`config.mk`:
```
export PLATFORM = asap7
export DESIGN_NAME = sa_read_channel
export DESIGN_NICKNAME = d
export VERILOG_FILES = /design/src/rtl/axi_icn_pkg.sv /design/src/rtl/sa_grant_fifo.sv /design/src/rtl/sa_read_channel.sv
export SDC_FILE = /design/constraint.sdc
export NUM_CORES = 1
export LEC_CHECK = 0
export BUFFER_PORTS_ARGS = -buffer_cell BUFx4_ASAP7_75t_R
export CORE_ASPECT_RATIO = 1.25
export CORE_UTILIZATION = 45
export CORNER = BC
export DETAILED_ROUTE_END_ITERATION = 12
export GPL_ROUTABILITY_DRIVEN = 0
export PLACE_DENSITY = 0.79
export SLEW_MARGIN = 20
export SYNTH_ARGS = -nofsm -noshare
export SYNTH_HDL_FRONTEND = slang
export SYNTH_SLANG_ARGS = --single-unit
```
`constraint.sdc`:
```
# times in ps, capacitances in fF
create_clock -name ACLK_i -period 590 [get_ports ACLK_i]
set_input_delay 118 -clock ACLK_i [delete_from_list [all_inputs] [get_ports ACLK_i]]
set_output_delay 118 -clock ACLK_i [all_outputs]
set_load 1 [all_outputs]
```
`src/rtl/axi_icn_pkg.sv`:
```
// Shared AXI interconnect constants: default field widths and the grant-index width rule.
package axi_icn_pkg;

  localparam int AXI_ADDR_W  = 32;
  localparam int AXI_DATA_W  = 32;
  localparam int AXI_ID_W    = 5;
  localparam int AXI_BURST_W = 2;
  localparam int AXI_LEN_W   = 3;
  localparam int AXI_SIZE_W  = 3;
  localparam int AXI_RESP_W  = 2;

  // A single master still needs a 1-bit index so vectors never collapse to zero width.
  function automatic int idx_width(input int n);
    return (n > 1) ? $clog2(n) : 1;
  endfunction

endpackage

```
`src/rtl/sa_grant_fifo.sv`:
```
// In-order FIFO of granted master indices; DEPTH must be a power of 2 (>= 2) so pointers wrap naturally.
module sa_grant_fifo
  import axi_icn_pkg::*;
#(
  parameter  int WIDTH = 1,
  parameter  int DEPTH = 8,
  localparam int PTR_W = $clog2(DEPTH),
  localparam int CNT_W = $clog2(DEPTH) + 1
) (
  input  logic             clk,
  input  logic             rst,
  input  logic             push,
  input  logic [WIDTH-1:0] push_data,
  input  logic             pop,
  output logic [WIDTH-1:0] front,
  output logic [CNT_W-1:0] count
);

  logic [WIDTH-1:0] mem [DEPTH];
  logic [PTR_W-1:0] wr_ptr;
  logic [PTR_W-1:0] rd_ptr;

  // NOTE: storage has no reset; count alone decides which entries are meaningful.
  always_ff @(posedge clk) begin
    if (push) mem[wr_ptr] <= push_data;
  end

  // NOTE: sequential state uses non-blocking assignments so every register samples pre-edge values.
  always_ff @(posedge clk) begin
    if (rst) begin
      wr_ptr <= '0;
      rd_ptr <= '0;
      count  <= '0;
    end else begin
      if (push) wr_ptr <= wr_ptr + 1'b1;
      if (pop)  rd_ptr <= rd_ptr + 1'b1;
      case ({push, pop})
        2'b10:   count <= count + 1'b1;
        2'b01:   count <= count - 1'b1;
        default: count <= count;
      endcase
    end
  end

  assign front = mem[rd_ptr];

endmodule

```
`src/rtl/sa_read_channel.sv`:
```
// Slave-side read arbiter: round-robin AR merge into a registered slave AR port, R routed back in grant order.
module sa_read_channel
  import axi_icn_pkg::*;
#(
  parameter int MST_AMT           = 2,
  parameter int OUTSTANDING_AMT   = 8,
  parameter int DATA_WIDTH        = AXI_DATA_W,
  parameter int ADDR_WIDTH        = AXI_ADDR_W,
  parameter int TRANS_MST_ID_W    = AXI_ID_W,
  parameter int TRANS_BURST_W     = AXI_BURST_W,
  parameter int TRANS_DATA_LEN_W  = AXI_LEN_W,
  parameter int TRANS_DATA_SIZE_W = AXI_SIZE_W,
  parameter int TRANS_WR_RESP_W   = AXI_RESP_W
) (
  input  logic                                  ACLK_i,
  input  logic                                  ARESET_i,
  input  logic [TRANS_MST_ID_W*MST_AMT-1:0]     m_ARID_i,
  input  logic [ADDR_WIDTH*MST_AMT-1:0]         m_ARADDR_i,
  input  logic [TRANS_BURST_W*MST_AMT-1:0]      m_ARBURST_i,
  input  logic [TRANS_DATA_LEN_W*MST_AMT-1:0]   m_ARLEN_i,
  input  logic [TRANS_DATA_SIZE_W*MST_AMT-1:0]  m_ARSIZE_i,
  input  logic [MST_AMT-1:0]                    m_ARVALID_i,
  output logic [MST_AMT-1:0]                    m_ARREADY_o,
  output logic [TRANS_MST_ID_W-1:0]             m_RID_o,
  output logic [DATA_WIDTH-1:0]                 m_RDATA_o,
  output logic [TRANS_WR_RESP_W-1:0]            m_RRESP_o,
  output logic                                  m_RLAST_o,
  output logic [MST_AMT-1:0]                    m_RVALID_o,
  input  logic [MST_AMT-1:0]                    m_RREADY_i,
  output logic [TRANS_MST_ID_W-1:0]             s_ARID_o,
  output logic [ADDR_WIDTH-1:0]                 s_ARADDR_o,
  output logic [TRANS_BURST_W-1:0]              s_ARBURST_o,
  output logic [TRANS_DATA_LEN_W-1:0]           s_ARLEN_o,
  output logic [TRANS_DATA_SIZE_W-1:0]          s_ARSIZE_o,
  output logic                                  s_ARVALID_o,
  input  logic                                  s_ARREADY_i,
  input  logic [TRANS_MST_ID_W-1:0]             s_RID_i,
  input  logic [DATA_WIDTH-1:0]                 s_RDATA_i,
  input  logic [TRANS_WR_RESP_W-1:0]            s_RRESP_i,
  input  logic                                  s_RLAST_i,
  input  logic                                  s_RVALID_i,
  output logic                                  s_RREADY_o
);

  localparam int MST_IDX_W = idx_width(MST_AMT);
  localparam int CNT_W     = $clog2(OUTSTANDING_AMT) + 1;
  localparam logic [CNT_W-1:0]     FULL_CNT = CNT_W'(OUTSTANDING_AMT);
  localparam logic [MST_IDX_W-1:0] LAST_MST = MST_IDX_W'(MST_AMT - 1);
  localparam logic [MST_AMT-1:0]   ONE_HOT0 = MST_AMT'(1);

  logic [MST_IDX_W-1:0] rr_ptr;
  logic [MST_IDX_W-1:0] grant_idx;
  logic [MST_IDX_W-1:0] head;
  logic [CNT_W-1:0]     count;
  logic                 req_found;
  logic                 slot_free;
  logic                 can_acc;
  logic                 accept;
  logic                 active;
  logic                 pop;

  logic [TRANS_MST_ID_W-1:0]    sel_id;
  logic [ADDR_WIDTH-1:0]        sel_addr;
  logic [TRANS_BURST_W-1:0]     sel_burst;
  logic [TRANS_DATA_LEN_W-1:0]  sel_len;
  logic [TRANS_DATA_SIZE_W-1:0] sel_size;

  // Round-robin: first pass covers indices at or above rr_ptr, second pass picks up the wrap.
  // NOTE: every combinational output gets a default first, so no path can infer a latch.
  always_comb begin
    req_found = 1'b0;
    grant_idx = '0;
    for (int k = 0; k < MST_AMT; k++) begin
      if (!req_found && m_ARVALID_i[k] && (MST_IDX_W'(k) >= rr_ptr)) begin
        req_found = 1'b1;
        grant_idx = MST_IDX_W'(k);
      end
    end
    for (int k = 0; k < MST_AMT; k++) begin
      if (!req_found && m_ARVALID_i[k]) begin
        req_found = 1'b1;
        grant_idx = MST_IDX_W'(k);
      end
    end
  end

  always_comb begin
    sel_id    = '0;
    sel_addr  = '0;
    sel_burst = '0;
    sel_len   = '0;
    sel_size  = '0;
    for (int k = 0; k < MST_AMT; k++) begin
      if (grant_idx == MST_IDX_W'(k)) begin
        sel_id    = m_ARID_i[k*TRANS_MST_ID_W +: TRANS_MST_ID_W];
        sel_addr  = m_ARADDR_i[k*ADDR_WIDTH +: ADDR_WIDTH];
        sel_burst = m_ARBURST_i[k*TRANS_BURST_W +: TRANS_BURST_W];
        sel_len   = m_ARLEN_i[k*TRANS_DATA_LEN_W +: TRANS_DATA_LEN_W];
        sel_size  = m_ARSIZE_i[k*TRANS_DATA_SIZE_W +: TRANS_DATA_SIZE_W];
      end
    end
  end

  // A pop in the same cycle does not open space for a push; only the current count matters.
  assign slot_free   = !s_ARVALID_o || s_ARREADY_i;
  assign can_acc     = slot_free && (count < FULL_CNT);
  assign accept      = req_found && can_acc && !ARESET_i;
  assign m_ARREADY_o = accept ? (ONE_HOT0 << grant_idx) : '0;

  always_ff @(posedge ACLK_i) begin
    if (ARESET_i) begin
      rr_ptr      <= '0;
      s_ARVALID_o <= 1'b0;
      s_ARID_o    <= '0;
      s_ARADDR_o  <= '0;
      s_ARBURST_o <= '0;
      s_ARLEN_o   <= '0;
      s_ARSIZE_o  <= '0;
    end else if (accept) begin
      rr_ptr      <= (grant_idx == LAST_MST) ? '0 : grant_idx + 1'b1;
      s_ARVALID_o <= 1'b1;
      s_ARID_o    <= sel_id;
      s_ARADDR_o  <= sel_addr;
      s_ARBURST_o <= sel_burst;
      s_ARLEN_o   <= sel_len;
      s_ARSIZE_o  <= sel_size;
    end else if (s_ARREADY_i) begin
      s_ARVALID_o <= 1'b0;
    end
  end

  sa_grant_fifo #(
    .WIDTH (MST_IDX_W),
    .DEPTH (OUTSTANDING_AMT)
  ) u_grant_fifo (
    .clk       (ACLK_i),
    .rst       (ARESET_i),
    .push      (accept),
    .push_data (grant_idx),
    .pop       (pop),
    .front     (head),
    .count     (count)
  );

  // R beats with no recorded owner are held off rather than dropped.
  assign active     = (count != '0) && !ARESET_i;
  assign m_RVALID_o = (active && s_RVALID_i) ? (ONE_HOT0 << head) : '0;
  assign s_RREADY_o = active && m_RREADY_i[head];
  assign pop        = s_RVALID_i && s_RREADY_o && s_RLAST_i;

  assign m_RID_o   = s_RID_i;
  assign m_RDATA_o = s_RDATA_i;
  assign m_RRESP_o = s_RRESP_i;
  assign m_RLAST_o = s_RLAST_i;

endmodule

```
==> flow_summary.ini, run 1 <==
[yosys]
avgSynthCellArea_um2 = 0.106
ys_ff_latch = 68
yosys.area.top_type = DFFHQNx1
synthArstFlopShare = 0
ys.flop_type = DFFHQNx1
synth.most_common_cell = INVx1
ys_warn_count = 1
synthTopCellsByArea = DFFHQNx1 35%, AO21x1 16%, INVx1 8.8%, OR3x1 8.8%, BUFx2 8.7%
synth_top_area_frac = 0.354
seq_area_frac_synth = 0.354
synth_nets = 669
syn_area_um2 = 56.0
synth_commonest_cells = 113 x INVx1, 102 x AO21x1, 68 x DFFHQNx1, 67 x BUFx2, 56 x OR3x1
synth_cell_types = 27
syn_inst = 530

[global_routing]
grt_max_degree = 66
grt_pass1_vias = 4254
grt_pass1_wl_um = 1930
track_usage = 0.0847
grt-ovfl-total = 0

[placed_design]
placedInstanceArea_um2 = 68.9
dpl.hpwl_um = 911
portBuffers = 150

[floorplan]
rows = 45
die_w_um = 12.0
core_area_um2 = 121
start_util = 0.464
dieArea_um2 = 173
fp.dieH_um = 14.5
io_pins = 229

[timing]
slew_headroom = 0.612
worst_pin_slew_ps = 124
fin_crit_sh = 0.720
final_max_slew_viol_count = 0
max_freq_mhz = 2350
period_needed_ps = 425
fin_skew_ps = 2.80
hold_violations = 0
setup_viol = 0
rsz0062_at_grt = no
tns_ps = 0

[layout]
fill_cells = 675
drive_above_1_share = 0.385
fin_area_um2 = 70.7
seq_area_um2 = 19.8
syn_to_final_growth_pct = 26.3
multi_input_area_um2 = 25.9
nNetsFinal = 763
num_antenna_cells = 0

[routing]
m2Wirelength_um = 458
top_layer = M6
via_per_inst = 6.14
drt_pre_antenna_iters = 4
drc_errors = 0
route.m4.wl_um = 96
drt-wirelength-per-cell_um = 1.68
drt_iter0_drc = 122
postRouteAntennaNets = 0
dr_wl_m3_um = 563
wl_um = 1210
vias = 4418

[setup_path]
worstSetupPathType = in -> out
worstReg2RegStart = s_ARVALID_o$_SDFFE_PP0P_
crit_path_frequent_cell = BUFx4
critPathArrivalTime_ps = 307
r2r_cells = 7
worstPathCellList = BUFx4 > INVx3 > OA211x2 > OA21x2 > AND2x2 > BUFx4
worst_setup_path_start_kind = primary input
slowest_delay_ps = 41
path_max_fanout = 54
crit_required_ps = 472
crit_slowest_cell = OA21x2
reg2reg_setup_slack_ps = 290
end_kind = output pin
r2r_end = u_grant_fifo.mem[7]$_DFFE_PP_

[hold_path]
worstHoldPathCells = 1
hp-class = reg -> reg
worstHoldEndpoint = rr_ptr$_SDFFE_PP0P_
hold_path.startpoint = rr_ptr$_SDFFE_PP0P_

[clock_tree]
tritoncts = built
cts_resized = 0
h-tree-depth = 3
numCtsBuffers = 9
cts.sinks = 68
clkTransAtPathRegs_ps = 18
cts_hold_buf = 0
root_buffer = BUFx4
clock_latency_ps = 47
clk_path_buf_depth = 2
postCtsSetupBuffers = 0

[power]
p_leak_uw = 0.0456
vdd_drop_max_mv = 1.92
powerDensity_nw_per_um2 = 6980

[flow_run]
maxCapViolations = 0

[outcome]
status = completed
==> per-stage QoR <==
stage / util / setup WS (ps) / cells / hold slack [ps] / power, µW
after global placement: 0.571 / 158 / 703 / 44.7 / 368
after floorplan: - / 206 / 530 / 43.2 / 320
after detailed placement: 0.571 / 152 / 703 / 44.5 / 369
after CTS: 0.586 / 158 / 719 / 45.2 / 496
final: 0.586 / 165 / 719 / 44.7 / 493
after global routing: 0.586 / 156 / 719 / 46.8 / 508
==> cells in the final DEF (no fill, tap or decap), types with 3 or more instances in the layout <==
master / Yosys / routed
INVx3: 1 / 5
INVx1: 113 / 113
OA211x2: 9 / 9
AND2x2: 51 / 51
DFFHQNx1: 68 / 68
NOR3x1: 4 / 4
NAND2x1: 13 / 13
BUFx3: 0 / 3
XNOR2x2: 3 / 3
OA21x2: 5 / 5
OR3x1: 56 / 56
NOR2x1: 6 / 6
BUFx4: 0 / 159
AO21x1: 102 / 102
AND3x1: 6 / 6
OAI21x1: 4 / 4
AND4x1: 6 / 6
==> cells by family (layout without fill, tap and decap cells) <==
| group | after synthesis | in the layout | share of synthesized area |
|---|---|---|---|
| buffers and inverters | 184 | 283 | 0.184 |
| flip-flops | 68 | 68 | 0.354 |
| AO/OA/AOI/OAI | 124 | 124 | 0.206 |
| adder cells (fa/ha/maj) | 1 | 1 | 0.00365 |
| XOR/XNOR | 3 | 3 | 0.00860 |
| AND/OR/NAND/NOR | 150 | 150 | 0.244 |
==> critical path, delay by kind of cell <==
kind | cells | cell delay, ps
compound gates | 2 | 77
buf+inv | 3 | 72
simple gates | 1 | 31
==> layer usage <==
metal  vias up  GRT usage
M1        1822          -
M2        2186      0.183
M3         253      0.162
M4         135     0.0257
M5          22     0.0405
M6           0    0.00439
M7           -          0
==> worst max path at each step <==
stage,start,end,slack [ps],depth (start not counted)
floorplan,ARESET_i,m_ARREADY_o[0],206,8
global placement,ARESET_i,u_grant_fifo.mem[3]$_DFFE_PP_,158,9
detailed placement,ARESET_i,u_grant_fifo.mem[5]$_DFFE_PP_,152,9
CTS,ARESET_i,m_ARREADY_o[0],158,6
global route,ARESET_i,m_ARREADY_o[0],156,6
finish,ARESET_i,m_ARREADY_o[0],165,6
==> cell type report <==
| type | instances | area share |
|---|---|---|
| clock buffers | 11 | 0.0196 |
| clock inverters | 5 | 0.00557 |
| inverters | 114 | 0.0710 |
| multi-input cells | 278 | 0.366 |
| flip-flops and latches | 68 | 0.281 |
| well taps | 90 | 0.0371 |
| repair buffers | 153 | 0.220 |
==> report_power, final <==
group          switching [µW]  internal, µW  total [µW]  leakage (µW)
Sequential               14.1           203         218        0.0109
Combinational            57.3          88.4         146        0.0333
Clock                    66.3          63.9         130       0.00142
==> sequential cells by signal, summed over array words and instances (netlist names), 2 cells and up, named ones only <==
name / count
s_ARADDR_o: 32
s_ARBURST_o: 2
s_ARID_o: 5
s_ARLEN_o: 3
s_ARSIZE_o: 3
u_grant_fifo.count: 4
u_grant_fifo.mem: 8
u_grant_fifo.rd_ptr: 3
u_grant_fifo.wr_ptr: 3
(Power assumes the default switching activity.)
==> run 2, diff against run 1 <==
- ABC_AREA: unset -> 1
- clock period: 590 -> 428 ps (I/O delays scaled with it)
==> flow_summary.ini, run 2 <==
[outcome]
status = completed

[routing]
vias = 4490
drc_errors = 0
postRouteAntennaNets = 0
via_per_inst = 6.41
drt_iter0_drc = 138
drt_pre_antenna_iters = 3
wl_um = 1270
drt-wirelength-per-cell_um = 1.81

[floorplan]
io_pins = 229
rows = 46
fp.dieH_um = 14.5
die_w_um = 12.0
core_area_um2 = 123
start_util = 0.456
dieArea_um2 = 174

[placed_design]
dp_slack_ps = 89.3
dpl.hpwl_um = 981
portBuffers = 150
placedInstanceArea_um2 = 69.4

[power]
swShare = 0.255
switchingPower_uw = 191
vdd_drop_max_mv = 3.57
power.internal_uw = 556
pwr-share-clk = 0.346
seqPwrFrac = 0.387
powerDensity_nw_per_um2 = 10400
combPwrFrac = 0.267
p_leak_uw = 0.0461

[yosys]
seq_area_frac_synth = 0.352
ys_warn_count = 1
ys_ff_latch = 68
synth_cell_types = 27
synthTopCellsByArea = DFFHQNx1 35%, AND3x1 15%, AO21x1 15%, BUFx2 9.1%, INVx1 5.3%
ys.flop_type = DFFHQNx1
avgSynthCellArea_um2 = 0.111
synthArstFlopShare = 0
synth_top_area_frac = 0.352
synth_nets = 648
synth_commonest_cells = 97 x AND3x1, 97 x AO21x1, 70 x BUFx2, 68 x DFFHQNx1, 68 x INVx1
syn_inst = 509
yosys.area.top_type = DFFHQNx1
syn_area_um2 = 56.3

[setup_path]
worst_setup_path_start_kind = primary input
end_kind = output pin
worstSetupPathType = in -> out
r2r_cells = 13
critPathArrivalTime_ps = 247
path_max_fanout = 47
crit_required_ps = 342

[timing]
hold_violations = 0
tns_ps = 0
slew_headroom = 0.604
worst_pin_slew_ps = 127
whs_ps = 47.4
max_freq_mhz = 3010
rsz0062_at_grt = no
fin_skew_ps = 2.69
final_max_slew_viol_count = 0
layout_setup_ws_ps = 95.6
period_needed_ps = 332
setup_viol = 0
fin_crit_sh = 0.777

[layout]
fill_cells = 648
max_flop_register = s_ARADDR_o
drive_above_1_share = 0.329
syn_to_final_growth_pct = 28.1
largestRegisters = s_ARADDR_o: 32 flops, u_grant_fifo.mem: 8 flops, s_ARID_o: 5 flops
nNetsFinal = 742
layout_commonest_cell = BUFx4
final_cell_mix = 159 x BUFx4, 97 x AND3x1, 97 x AO21x1
num_antenna_cells = 0
fin_area_um2 = 72.1
largest_register_ff_count = 32

[clock_tree]
cts_hold_buf = 0
clock_latency_ps = 46
h-tree-depth = 3
cts.sinks = 68
clkTransAtPathRegs_ps = 18
numCtsBuffers = 9
root_buffer = BUFx4
tritoncts = built
postCtsSetupBuffers = 0
clk_path_buf_depth = 2
cts_resized = 0

[global_routing]
track_usage = 0.0886
grt_max_degree = 56
grt_pass1_wl_um = 2040
grt-ovfl-total = 0
grt_pass1_vias = 4487

[flow_run]
maxCapViolations = 0

[hold_path]
hp-class = reg -> reg
worstHoldPathCells = 2
-- run 2: cell types whose count changed in the layout (fill, tap and decap cells not counted), moves of 9 or more --
cell     before  now
OA211x2       9    0
NOR2x1        6   27
OR3x1        56    1
AND3x1        6   97
AND2x2       51    4
INVx1       113   68
-- run 2: worst paths after layout --
kind	start	endpoint	slack, ps
max	m_ARVALID_i[1]	m_ARREADY_o[0]	96
min reg2reg	u_grant_fifo.mem[5]$_DFFE_PP_	u_grant_fifo.mem[5]$_DFFE_PP_	47
max reg2reg	flop	u_grant_fifo.count[2]$_SDFFE_PP0P_	142
min	u_grant_fifo.mem[5]$_DFFE_PP_	u_grant_fifo.mem[5]$_DFFE_PP_	47
-- run 2: kinds of logic (layout without fill, tap and decap cells) --
family | Yosys count | count (layout) | share of synthesized area
XOR/XNOR | 3 | 3 | 0.00881
AO/OA/AOI/OAI | 128 | 128 | 0.212
flip-flops | 68 | 68 | 0.352
AND/OR/NAND/NOR | 164 | 164 | 0.268
buffers and inverters | 145 | 244 | 0.155
adder cells (fa/ha/maj) | 1 | 1 | 0.00363
-- run 2: power by group through the flow --
| stage | clock network (µW) | registers [µW] | logic (µW) |
|---|---|---|---|
| finish | 258 | 289 | 199 |
| floorplan | 0 | 296 | 133 |
| global placement | 0 | 297 | 197 |
| global route | 267 | 290 | 208 |
| detailed placement | 0 | 297 | 200 |
| CTS | 261 | 289 | 200 |
-- run 2: worst max-delay path: stages --
cell	delay [ps]
BUFx4	32
NOR2x1	27
NOR2x1	45
AND2x2	32
BUFx4	19
-- run 2: final cells by class --
class                      count  area [µm²]  share of cell area
multi-input combinational    296        27.7               0.384
sequential                    68        19.8               0.275
timing repair buffer         156        15.8               0.220
inverter                      72        3.31              0.0459
tap                           92        2.68              0.0372
clock buffer                  14        2.58              0.0358
clock inverter                 2       0.146             0.00202
-- run 2: routing by layer --
layer	track usage	wire, µm	up-vias
M7	0	0	-
M6	0.00329	3	0
M5	0.0401	84	16
M4	0.0461	152	139
M3	0.176	592	281
M2	0.170	433	2238
M1	-	-	1816
-- run 2: per-stage QoR --
step / utilization / std cells / power (µW)
finish: 0.584 / 700 / 746
global route: 0.584 / 700 / 765
CTS: 0.584 / 700 / 750
detailed placement: 0.562 / 684 / 497
global placement: 0.562 / 684 / 494
floorplan: - / 509 / 429
==> run 3, diff against run 2 <==
- CORE_UTILIZATION: 45 -> 43
- clock period: 428 -> 301 ps (I/O delays scaled with it)
==> flow_summary.ini, run 3 (same netlist as run 2, synthesis figures left out) <==
[outcome]
status = completed

[global_routing]
track_usage = 0.0856
grt_max_degree = 56
grt_pass1_vias = 4534
grt-ovfl-total = 0
grt_pass1_wl_um = 2000

[power]
p_leak_uw = 0.0456
vdd_drop_max_mv = 3.70
swShare = 0.269
combPwrFrac = 0.293
seqPwrFrac = 0.424
powerDensity_nw_per_um2 = 13500
pwr-share-clk = 0.283
power.total_uw = 970
power.internal_uw = 709
switchingPower_uw = 261

[setup_path]
worst_setup_path_start_kind = flop
crit_required_ps = 241
r2r_cells = 13
path_max_fanout = 7
critPathArrivalTime_ps = 232
end_kind = output pin
worstSetupPathType = reg -> out

[timing]
slew_headroom = 0.544
tns_ps = 0
rsz0062_at_grt = no
worst_pin_slew_ps = 146
setup_viol = 0
hold_violations = 0
fin_skew_ps = 2.71
whs_ps = 25.7
period_needed_ps = 292
final_max_slew_viol_count = 0
fin_crit_sh = 0.970
max_freq_mhz = 3430

[layout]
syn_to_final_growth_pct = 27.4
fill_cells = 704
final_cell_mix = 159 x BUFx4, 97 x AND3x1, 97 x AO21x1
num_antenna_cells = 0
max_flop_register = s_ARADDR_o
drive_above_1_share = 0.332
largest_register_ff_count = 32
nNetsFinal = 745
largestRegisters = s_ARADDR_o: 32 flops, u_grant_fifo.mem: 8 flops, s_ARID_o: 5 flops
layout_commonest_cell = BUFx4

[clock_tree]
cts_resized = 0
numCtsBuffers = 9
clock_latency_ps = 46
clk_path_buf_depth = 2
tritoncts = built
cts.sinks = 68
cts_hold_buf = 0
root_buffer = BUFx4
h-tree-depth = 3
clkTransAtPathRegs_ps = 16
postCtsSetupBuffers = 0

[floorplan]
core_area_um2 = 130
start_util = 0.435
rows = 47
fp.dieH_um = 14.8
dieArea_um2 = 181
die_w_um = 12.2
io_pins = 229

[routing]
route.m4.wl_um = 124
drt-wirelength-per-cell_um = 1.79
via_per_inst = 6.44
drc_errors = 0
dr_wl_m3_um = 610
m2Wirelength_um = 441
drt_iter0_drc = 122
drt_pre_antenna_iters = 4
postRouteAntennaNets = 0
wl_um = 1270
vias = 4543

[placed_design]
portBuffers = 150
dpl.hpwl_um = 977

[flow_run]
maxCapViolations = 0

[hold_path]
worstHoldPathCells = 2
hp-class = in -> reg
-- run 3: layer usage --
metal | track usage | vias to the layer above | share of wire
M5 | 0.0406 | 20 | 0.066
M4 | 0.0365 | 137 | 0.098
M7 | 0 | - | 0
M1 | - | 1823 | -
M3 | 0.173 | 281 | 0.48
M2 | 0.165 | 2282 | 0.35
M6 | 0.00536 | 0 | 0.0032
-- run 3: power groups by stage --
stage | combinational [µW] | clock (µW) | sequential (µW)
after floorplan | 190 | 0 | 421
after CTS | 286 | 278 | 412
after global routing | 297 | 287 | 413
final | 284 | 274 | 412
after detailed placement | 285 | 0 | 423
after global placement | 282 | 0 | 423
-- run 3: final cells by class --
type | count | area [µm²] | share of cell area
multi-input cells | 296 | 27.7 | 0.387
flip-flops and latches | 68 | 19.8 | 0.277
repair buffers | 159 | 16.2 | 0.225
inverters | 72 | 3.31 | 0.0462
well taps | 94 | 2.74 | 0.0382
clock buffers | 14 | 1.81 | 0.0252
clock inverters | 2 | 0.146 | 0.00203
-- run 3: worst paths after layout --
| path | start | end | slack [ps] |
|---|---|---|---|
| worst min-delay path | ARESET_i | u_grant_fifo.count[1]$_SDFFE_PP0P_ | 26 |
| worst max register to register | flop | u_grant_fifo.count[2]$_SDFFE_PP0P_ | 41 |
| worst min register to register | u_grant_fifo.mem[5]$_DFFE_PP_ | u_grant_fifo.mem[5]$_DFFE_PP_ | 47 |
| worst max-delay path | flop | s_RREADY_o | 9 |
-- run 3: stage by stage --
step           instances  instance area [µm²]  setup slack, ps  utilization
2_1_floorplan        509                 56.3             40.2            -
3_3_place_gp         689                 69.8             35.9        0.539
3_5_place_dp         689                 69.8             33.0        0.539
4_1_cts              705                 71.7             9.10        0.554
5_1_grt              705                 71.7             2.30        0.554
6_report             705                 71.7             9.14        0.554
-- run 3: critical path, cell delays in order (launching register included) --
cell,delay (ps)
DFFHQNx1,66
INVx8,17
NOR2x1,12
OAI21x1,16
AOI21x1,11
OAI21x1,15
INVx1,11
OA21x2,18
BUFx4,18
